==> config.mk <==
export PLATFORM = asap7
export DESIGN_NAME = sort_pkt_arbiter
export DESIGN_NICKNAME = d
export VERILOG_FILES = /design/src/rtl/sort_pkt_arbiter.sv
export SDC_FILE = /design/constraint.sdc
export NUM_CORES = 1
export LEC_CHECK = 0
export ABC_CLOCK_PERIOD_IN_PS = 215
export BUFFER_PORTS_ARGS = -buffer_cell BUFx2_ASAP7_75t_R
export CORE_ASPECT_RATIO = 1.5
export CORE_MARGIN = 2
export CORE_UTILIZATION = 47
export CORNER = BC
export CTS_BUF_LIST = BUFx8_ASAP7_75t_R
export CTS_CLUSTER_DIAMETER = 30
export DETAILED_ROUTE_END_ITERATION = 7
export PLACE_DENSITY_LB_ADDON = 0.25
export SYNTH_ARGS = -nofsm -noshare
export SYNTH_HDL_FRONTEND = slang
export SYNTH_SLANG_ARGS = --single-unit
export TNS_END_PERCENT = 30
==> constraint.sdc <==
# times in ps, capacitances in fF
create_clock -name clk_i -period 215 [get_ports clk_i]
set_input_delay 43 -clock clk_i [delete_from_list [all_inputs] [get_ports clk_i]]
set_output_delay 43 -clock clk_i [all_outputs]
set_load 1 [all_outputs]
==> src/rtl/sort_pkt_arbiter.sv <==
// Packet-level round-robin arbiter in front of the packet sorter sink.
// Grants whole packets, caps each at MAX_PKT_LEN words and drops the overflow tail.
module sort_pkt_arbiter #(
    parameter int DWIDTH      = 16,
    parameter int MAX_PKT_LEN = 16,
    parameter int CH_NUM      = 2
) (
    input  logic                       clk_i,
    input  logic                       arst_i,
    input  logic [CH_NUM*DWIDTH-1:0]   snk_data_i,
    input  logic [CH_NUM-1:0]          snk_startofpacket_i,
    input  logic [CH_NUM-1:0]          snk_endofpacket_i,
    input  logic [CH_NUM-1:0]          snk_valid_i,
    output logic [CH_NUM-1:0]          snk_ready_o,
    output logic [DWIDTH-1:0]          src_data_o,
    output logic                       src_startofpacket_o,
    output logic                       src_endofpacket_o,
    output logic                       src_valid_o,
    input  logic                       src_ready_i,
    output logic [CH_NUM-1:0]          grant_o,
    output logic [CH_NUM-1:0]          trunc_o,
    input  logic [CH_NUM-1:0]          trunc_clr_i
);

    localparam int CW = $clog2(MAX_PKT_LEN) + 1;
    localparam int PW = (CH_NUM > 1) ? $clog2(CH_NUM) : 1;
    localparam logic [CW-1:0] CNT_LAST = CW'(MAX_PKT_LEN - 1);

    typedef enum logic [1:0] {IDLE, FWD, DROP} state_e;

    state_e            state_q, state_d;
    logic [CH_NUM-1:0] grant_q, grant_d;
    logic [CH_NUM-1:0] trunc_q, trunc_d;
    logic [PW-1:0]     last_q, last_d;
    logic [CW-1:0]     cnt_q, cnt_d;

    logic [PW-1:0]     gIdx;
    logic [DWIDTH-1:0] gData;
    logic              gValid, gSop, gEop, cntLast;
    logic [PW-1:0]     pickIdx, tryIdx;
    logic              pickFound;
    logic [CH_NUM-1:0] truncSet;

    // Decode the one-hot grant into an index; with no grant this falls back to channel 0.
    always_comb begin
        gIdx  = '0;
        gData = snk_data_i[DWIDTH-1:0];
        for (int c = 0; c < CH_NUM; c++) begin
            if (grant_q[c]) begin
                gIdx = PW'(c);
            end
        end
        for (int c = 0; c < CH_NUM; c++) begin
            if (gIdx == PW'(c)) begin
                gData = snk_data_i[c*DWIDTH +: DWIDTH];
            end
        end
    end

    assign gValid  = snk_valid_i[gIdx];
    assign gSop    = snk_startofpacket_i[gIdx];
    assign gEop    = snk_endofpacket_i[gIdx];
    assign cntLast = (cnt_q == CNT_LAST);

    // Round-robin search starting just after the last served channel.
    always_comb begin
        pickFound = 1'b0;
        pickIdx   = '0;
        tryIdx    = '0;
        for (int off = 1; off <= CH_NUM; off++) begin
            tryIdx = PW'((int'(last_q) + off) % CH_NUM);
            if (!pickFound && snk_valid_i[tryIdx] && snk_startofpacket_i[tryIdx]) begin
                pickFound = 1'b1;
                pickIdx   = tryIdx;
            end
        end
    end

    always_comb begin
        state_d             = state_q;
        grant_d             = grant_q;
        last_d              = last_q;
        cnt_d               = cnt_q;
        truncSet            = '0;
        snk_ready_o         = '0;
        src_valid_o         = 1'b0;
        src_startofpacket_o = 1'b0;
        src_endofpacket_o   = 1'b0;
        case (state_q)
            IDLE: begin
                snk_ready_o = snk_valid_i & ~snk_startofpacket_i;
                if (pickFound) begin
                    grant_d          = '0;
                    grant_d[pickIdx] = 1'b1;
                    cnt_d            = '0;
                    state_d          = FWD;
                end
            end
            FWD: begin
                src_valid_o         = gValid;
                snk_ready_o[gIdx]   = src_ready_i;
                src_startofpacket_o = gSop && (cnt_q == '0);
                src_endofpacket_o   = gEop || cntLast;
                if (gValid && src_ready_i) begin
                    cnt_d = cnt_q + CW'(1);
                    if (gEop) begin
                        last_d  = gIdx;
                        grant_d = '0;
                        cnt_d   = '0;
                        state_d = IDLE;
                    end else if (cntLast) begin
                        truncSet[gIdx] = 1'b1;
                        state_d        = DROP;
                    end
                end
            end
            DROP: begin
                snk_ready_o[gIdx] = 1'b1;
                if (gValid && gEop) begin
                    last_d  = gIdx;
                    grant_d = '0;
                    cnt_d   = '0;
                    state_d = IDLE;
                end
            end
            default: begin
                state_d = IDLE;
                grant_d = '0;
            end
        endcase
        // A new truncation takes priority over a clear in the same cycle.
        trunc_d = (trunc_q & ~trunc_clr_i) | truncSet;
    end

    always_ff @(posedge clk_i or posedge arst_i) begin
        if (arst_i) begin
            state_q <= IDLE;
            grant_q <= '0;
            trunc_q <= '0;
            last_q  <= PW'(CH_NUM - 1);
            cnt_q   <= '0;
        end else begin
            state_q <= state_d;
            grant_q <= grant_d;
            trunc_q <= trunc_d;
            last_q  <= last_d;
            cnt_q   <= cnt_d;
        end
    end

    assign src_data_o = gData;
    assign grant_o    = grant_q;
    assign trunc_o    = trunc_q;

endmodule

### Yosys cells after proc, flatten, opt, wreduce, memory -nomap -nowiden

Cells that the tools add are included.

| word-level totals | value |
|---|---|
| output and inout port bits | 25 |
| input port bits | 43 |
| logic and storage cells | 97 |
| bits in registers | 12 |

| cells by class | value |
|---|---|
| muxes and demuxes | 51 |
| add/sub/neg operators | 3 |
| eq/ne operators | 8 |
| $lt $le $gt $ge | 6 |
| reductions and logical operators | 18 |
| bitwise logic cells | 6 |

Operators with widths:

| cell | count |
|---|---|
| $mux W1 | 27 |
| $mux W2 | 12 |
| $mux W5 | 4 |
| $pmux W2 S3 | 3 |
| $mux W16 | 1 |
| $reduce_and A4 Y1 | 4 |
| $pmux W5 S3 | 1 |
| $logic_and A1 B1 Y1 | 8 |
| $lt A1 B2 Y1 const B | 4 |
| $ne A2 B2 Y1 const B | 4 |
| $and A2 B2 Y2 | 3 |
| $add A5 B1 Y5 const B | 1 |
| $eq A5 B4 Y1 const B | 1 |
| $logic_not A5 Y1 | 1 |
| $not A2 Y2 | 2 |
| $ne A3 B3 Y1 const B | 1 |
| $reduce_bool A3 Y1 | 1 |
| $add A1 B1 Y1 const B | 2 |
| $demux W1 S1 | 2 |
| $eq A2 B1 Y1 const B | 1 |
| $eq A2 B2 Y1 const B | 1 |
| $ge A1 B1 Y1 const B | 2 |
| $logic_not A2 Y1 | 1 |
| $or A2 B2 Y2 | 1 |
| 4 further kinds | 4 |

### Longest topological paths before layout

Gate-level depths: netlist (run 1).

| logic depth | value |
|---|---|
| word-level depth | 15 |
| gate-level depth with buffers | 6 |
| depth with buffers taken out | 5 |

### Least setup slack after synthesis (run 1)

Ideal clock, no wire load.

| path | value |
|---|---|
| path type | register -> output |
| start | register state_q[0] |
| end | output port snk_ready_o[0] |
| arrival | 136.5 ps |
| cell stages (with the launch flop) | 5 |
| buffers on the path | 0 |
| slack | 35.5 ps |
| data required time | 172.0 ps |
| cell sequence | DFFASRHQNx1 > INVx1 > AND2x2 > AO21x1 > AO32x1 |

| on the way | value |
|---|---|
| longest elaborated chain between the ends | 2 |
| elaborated cells on any way between the ends | 4 |
| those cells by class | 2 x eq/ne; 1 x mux; 1 x reduce/logical |

Ends and longest elaborated chain:

| what | RTL line | text |
|---|---|---|
| start: declaration | 31 | `state_e state_q, state_d;` |
| start signal: assignment | 143 | `state_q <= state_d;` |
| $eq A2 B2 Y1 (tied with other cells) | 89 | `case (state_q)` |
| $pmux W2 S3 (*) | 89 |  |
| end: declaration | 14 | `output logic [CH_NUM-1:0] snk_ready_o,` |

Every way passes the cells marked *; elsewhere a longest branch is shown, timed or not.

### Worst setup path after layout (run 1)

| path | value |
|---|---|
| start | register grant_q[1], in the netlist grant_o[1] |
| end | output port src_endofpacket_o |

| on the way | value |
|---|---|
| longest elaborated chain between the ends | 5 |

Ends and longest elaborated chain:

| what | RTL line | text |
|---|---|---|
| start: declaration | 32 | `logic [CH_NUM-1:0] grant_q, grant_d;` |
| start signal: assignment | 144 | `grant_q <= grant_d;` |
| $mux W1 | 49 | `if (grant_q[c]) begin` |
| $mux W1 (not written as such) (2 in series) | 62 | `assign gEop = snk_endofpacket_i[gIdx];` |
| $logic_or A1 B1 Y1 | 103 | `src_endofpacket_o = gEop \|\| cntLast;` |
| $mux W1 | 89 |  |
| end: declaration | 17 | `output logic src_endofpacket_o,` |

No other way between the ends. The select of a mux whose other input is x is not followed.

==> run metrics, run 1 <==
final WL=485 um; Psw=approximately 0.28 mW; post-synth cell types=28; Synth Instances=132; Seq cells post-synth=12; first-pass GRT wire length=around 750 um; Routed WL per cell=1.82 um; P_leak=roughly 13 nW; worst skew pair latency=32 ps; Global Route Usage Sum=0.0601; final worst slack=roughly 2.3 ps; port bufs=67; Die Area=between 90 and 100 um^2; WS Path Type=flop to output pin; Critical Path Max Stage Delay=44 ps; # diodes=0; final setup violation count=0; CTS tree=done; RSZ-0062 raised after global routing=true; DP Wirelength=421 um; # H-tree levels=1; Final #Nets=260; CTS root buf=BUFx8; HP Class=input port to flop; Critical Path Fanout Max=4; total power=0.719 mW; clk slew on worst S/H paths=9 ps; Final ANT Viol Nets=0; P_int=between 0.4 and 0.5 mW; clock power share=0.160; WP buf/inv=2; DRC=0; Ports=68; Most used DFF post-synth=DFFASRHQNx1; hold slack=15.5 ps; post-layout util=0.751; period utilization=0.989; Final Critical Period=between 200 and 250 ps; syn avg cell area=about 0.12 um^2; Worst Skew=0.774 ps; Num CTS Buffers=3; Via density=a little under 6; Worst Path Required=172 ps; Max VDD drop=slightly above 0.008 V; Comb power frac=0.669; Final Hold Fails=0; count of pins over their slew limit=0; Core ar.=31.0 um^2; Initial Util=0.497; gp weighted congestion=~0.53; worst-path cell chain=BUFx3, AND2x2, AO21x1, OA21x2, BUFx2; clock sink total=12; GRT Residual Overflow=0; drt initial violations=18; row count=25; die height=approximately 11 um; Slew Limit Headroom=0.762; Die Wd=between 8 and 9 um; Worst-Margin Slew=approximately 76 ps; status=finished clean; startpoint type of the worst setup path=flop; WL M2=about 160 um; WP data arrival=around 170 ps; routed wl M4=72 um; Synth warnings=1; clk buf depth=2; Max-cap violations=0; synth-to-layout area growth=51.0%; largest net degree at the start of global routing=20; critical path endpoint category=output pin; Seq/Total Area, Yosys=0.295; delay-heaviest family, CP=flip-flops; FMAX=4700 MHz; vias in the first global route=1,457; sequential share of power=0.171; slowest cell on the critical path=DFFASRHQNx1; Post-Syn Area=approximately 15 um^2; 1st-pass router iterations=3; P per Cell Area=just over 30,000 nW/um^2; ys async rst share=1.00; Post-Place Setup Slack=about 26 ps; Switching Fraction=0.386; layout cell share with drive strength beyond 1=0.579; via count=1,550; DR WL M3=roughly 220 um
state kept, by name, indices dropped and copies added, names as in the netlist:
register  count
cnt_q         5
trunc_o       2
last_q        1
state_q       2
grant_o       2
power groups by stage:
stage | clock (mW) | combinational (mW) | sequential [mW]
finish | 0.115 | 0.481 | 0.123
detailed placement | 0 | 0.458 | 0.126
global placement | 0 | 0.452 | 0.125
CTS | 0.115 | 0.469 | 0.122
global route | 0.117 | 0.500 | 0.125
floorplan | 0 | 0.332 | 0.127
worst paths after layout:
check / start / endpoint / slack [ps] / cells after the start
worst max register to register: grant_o[1]$_DFFE_PP0P_ / cnt_q[1]$_DFFE_PP0P_ / 26 / 6
min in group asynchronous: arst_i / cnt_q[2]$_DFFE_PP0P_ / 26 / 2
worst min-delay path: trunc_clr_i[0] / trunc_o[0]$_DFF_PP0_ / 15 / 2
worst max-delay path: grant_o[1]$_DFFE_PP0P_ / src_endofpacket_o / 2 / 5
worst min register to register: trunc_o[0]$_DFF_PP0_ / trunc_o[0]$_DFF_PP0_ / 39 / 1
max in group asynchronous: arst_i / last_q$_DFFE_PP1P_ / 153 / 2
cells in the final DEF (no fill, tap or decap):
master,n
AND5x1,1
AOI21x1,3
AO21x2,2
DFFASRHQNx1,12
AND4x1,2
AND2x2,27
OA211x2,5
AO21x1,22
AND3x1,2
INVx2,3
OR4x1,1
AO32x1,4
OR2x2,4
TIEHIx1,12
NOR2x1,3
OA21x2,3
BUFx2,66
OAI21x1,1
BUFx3,8
AO221x1,1
NAND3x1,1
NAND2x1,5
AND2x4,1
INVx1,12
BUFx8,4
OAI22x1,5
NOR3x1,1
OR3x1,2
AO22x1,1
BUFx4f,1
OR3x2,1
synthesized netlist by cell type (2+ instances only):
| cell type | count | area [um^2] |
|---|---|---|
| NOR2x1 | 3 | 0.262 |
| OA211x2 | 5 | 0.583 |
| BUFx2 | 5 | 0.365 |
| AND2x2 | 28 | 2.45 |
| AND4x1 | 2 | 0.204 |
| AO32x1 | 4 | 0.467 |
| AOI21x1 | 3 | 0.350 |
| OR2x2 | 4 | 0.350 |
| OR3x1 | 2 | 0.175 |
| AND3x1 | 2 | 0.175 |
| DFFASRHQNx1 | 12 | 4.55 |
| OAI22x1 | 5 | 0.729 |
| INVx1 | 14 | 0.612 |
| AO21x1 | 23 | 2.01 |
| OA21x2 | 3 | 0.306 |
| NAND2x1 | 5 | 0.437 |
cell type report:
class,count,area (um^2)
Clock buffer,4,0.700
Fill cell,194,7.71
Inverter,15,0.700
Multi-Input combinational cell,98,9.71
Sequential cell,12,4.55
Tap cell,50,1.46
Tie cell,12,0.525
Timing Repair Buffer,75,5.63
logic make-up (layout without fill, tap and decap cells):
group	Yosys count	in the layout	share of synthesized area
AND/OR/NAND/NOR	51	51	0.305
AO/OA/AOI/OAI	47	47	0.321
buffers and inverters	21	94	0.0766
flip-flops	12	12	0.295
other	1	12	0.00284
routing by layer:
layer | track usage | share of wire | vias up
M4 | 0.0298 | 0.15 | 25
M7 | 0 | 0 | -
M6 | 0 | 0 | 0
M3 | 0.118 | 0.45 | 122
M5 | 0.0261 | 0.060 | 0
M1 | - | - | 613
M2 | 0.119 | 0.34 | 790
through the flow:
| step | setup TNS [ps] | cells | cell area [um^2] |
|---|---|---|---|
| 3_5_place_dp | 0 | 258 | 22.1 |
| 4_1_cts | 0 | 263 | 22.9 |
| 6_report | 0 | 266 | 23.3 |
| 2_1_floorplan | 0 | 143 | 15.9 |
| 5_1_grt | -2.18 | 266 | 23.3 |
| 3_3_place_gp | 0 | 258 | 22.1 |
timing repair:
| item | in CTS | in global routing |
|---|---|---|
| cloned | 0 | 0 |
| setup buffers | 1 | 3 |
| gates resized for setup | 2 | 4 |
| hold buffers | 0 | 0 |
| setup endpoints to repair | 3 | 4 |
| pin swaps | 0 | 1 |
(Power assumes the default switching activity.)
==> run 2: changes to the inputs <==
ABC_CLOCK_PERIOD_IN_PS = 190   (was 215)
CORE_UTILIZATION = 42   (was 47)
clock period = 190 ps   (was 215 ps; I/O delays follow)
==> run 2 against run 1 <==
  * Largest power group unchanged
  * Die area grew 6.9%
  * Largest cell class unchanged
  * Wire length grew 14%
  * Non-clock buffer count is 18 higher
  * Core utilization down 0.36 points
  * Critical path depth stayed put
  * The run now ends with negative setup slack unresolved
==> run metrics, run 2 (synthesized netlist as in run 1, its figures left out) <==
FF-to-FF setup slack=-6 ps; RSZ-0062 raised after global routing=true; Routed WL per cell=approximately 1.9 um; GRT Residual Overflow=0; Finished Layout Cells=between 200 and 300; layout cell share with drive strength beyond 1=0.611; P_int=a little under 0.6 mW; Worst Skew=approximately 1.0 ps; Via density=about 6; clock power share=0.139; CTS tree=done; most frequent cells in the layout=BUFx2 (59), BUFx3 (31), AND2x2 (23); cell count of the worst reg-to-reg path=7; Initial Util=0.452; failing checks=negative setup slack; final setup violation count=25; clk buf depth=2; r2r endpoint=cnt_q[2]$_DFFE_PP0P_; WHS Path Cells=2; via count=1,679; # diodes=0; worst hold endpoint=trunc_o[0]$_DFF_PP0_; port bufs=67; first-pass GRT wire length=around 840 um; post-layout util=0.747; Worst-Margin Slew=a little under 80 ps; P_leak=15.9 nW; 1st-pass router iterations=3; Biggest register=cnt_q; vias in the first global route=1,638; worst hold start=trunc_clr_i[0]; synth-to-layout area growth=65.5%; status=finished, violations left; P per Cell Area=between 30,000 and 40,000 nW/um^2; HP Class=input port to flop; Die Area=between 100 and 150 um^2; count of pins over their slew limit=0; Ports=68; clock sink total=12; Critical Path Fanout Max=3; DRC=0; DP Wirelength=446 um; Switching Fraction=0.369; final WL=553 um; critical path endpoint category=output pin; period utilization=1.06; Max-cap violations=0; drt initial violations=95; Final ANT Viol Nets=0; Psw=0.348 mW; startpoint type of the worst setup path=flop; Die Wd=8.95 um; Final #Nets=approximately 280; Reg2Reg Launch Point=grant_o[1]$_DFFE_PP0P_; largest net degree at the start of global routing=13; max reg flops=5; WS Path Type=flop to output pin; final worst slack=-11.8 ps; Core ar.=between 30 and 40 um^2; commonest non-fill, non-tap cell in the layout=BUFx2; Slew Limit Headroom=0.753; WP data arrival=164 ps; Worst Path Required=approximately 150 ps; row count=26; Global Route Usage Sum=0.0629; Comb power frac=0.728; fill count=185; die height=11.4 um; Num CTS Buffers=3; FMAX=between 4000 and 5000 MHz; placed instance count=267; clk slew on worst S/H paths=9 ps; CTS root buf=BUFx8; worst skew pair latency=about 33 ps; Max VDD drop=about 0.014 V; Final Critical Period=around 200 ps; sequential share of power=0.133; Final Hold Fails=0; # H-tree levels=1; Finished Cell Area=about 26 um^2; placed standard-cell area=22.7 um^2; gp weighted congestion=0.530
## run 2: cell count changes in the layout (fill, tap and decap cells not counted), sizes merged
cell	before	now
BUF	79	97
## run 2: final cells by class
type                       instances  area, um^2  share of cell area
sequential                        12        4.55               0.178
clock buffer                       4       0.700              0.0274
inverter                          15       0.700              0.0274
timing repair buffer              93        7.45               0.292
tie                               12       0.525              0.0206
multi-input combinational         98        10.1               0.395
tap                               52        1.52              0.0595
## run 2: worst max path at each step
stage / start / end / slack (ps) / cells after the start
after floorplan: state_q[0]$_DFFE_PP0P_ / snk_ready_o[0] / 15 / 4
after global placement: grant_o[1]$_DFFE_PP0P_ / cnt_q[1]$_DFFE_PP0P_ / 5 / 5
after detailed placement: grant_o[1]$_DFFE_PP0P_ / cnt_q[1]$_DFFE_PP0P_ / -0.7 / 5
after CTS: state_q[0]$_DFFE_PP0P_ / snk_ready_o[0] / -11 / 5
after global routing: state_q[1]$_DFFE_PP0P_ / snk_ready_o[1] / -14 / 5
final: state_q[0]$_DFFE_PP0P_ / snk_ready_o[0] / -12 / 5
## run 2: through the flow
step / hold WS, ps / setup WS (ps) / TNS, ps / power, mW
2_1_floorplan: 32.1 / 15.5 / 0 / 0.520
3_3_place_gp: 38.5 / 4.62 / 0 / 0.683
3_5_place_dp: 38.8 / -0.660 / -0.660 / 0.692
4_1_cts: 10.1 / -10.5 / -84.1 / 0.907
5_1_grt: 9.71 / -14.4 / -242 / 0.976
6_report: 10.3 / -11.8 / -145 / 0.944
## run 2: what timing repair did
item | CTS | global route
setup buffers | 9 | 5
pin swaps | 8 | 10
hold buffers | 0 | 0
setup endpoints to repair | 23 | 25
cloned | 2 | 0
gates resized for setup | 22 | 5
## run 2: critical path, stage by stage (launching register included)
cell and delay [ps]:
DFFASRHQNx1 43, BUFx3 18, AND2x2 14, AO21x2 20, AO32x1 23, BUFx3 13
## run 2: power by group through the flow
stage | registers, mW | clock network, mW | logic [mW]
finish | 0.125 | 0.131 | 0.688
global route | 0.126 | 0.135 | 0.715
detailed placement | 0.132 | 0 | 0.560
floorplan | 0.143 | 0 | 0.376
CTS | 0.124 | 0.131 | 0.651
global placement | 0.131 | 0 | 0.552
## run 2: layer usage
metal,GRT usage,up-vias,routed length [um]
M7,0,-,0
M6,0,0,0
M1,-,649,-
M5,0.0267,0,30
M4,0.0271,27,78
M3,0.126,151,264
M2,0.126,852,179
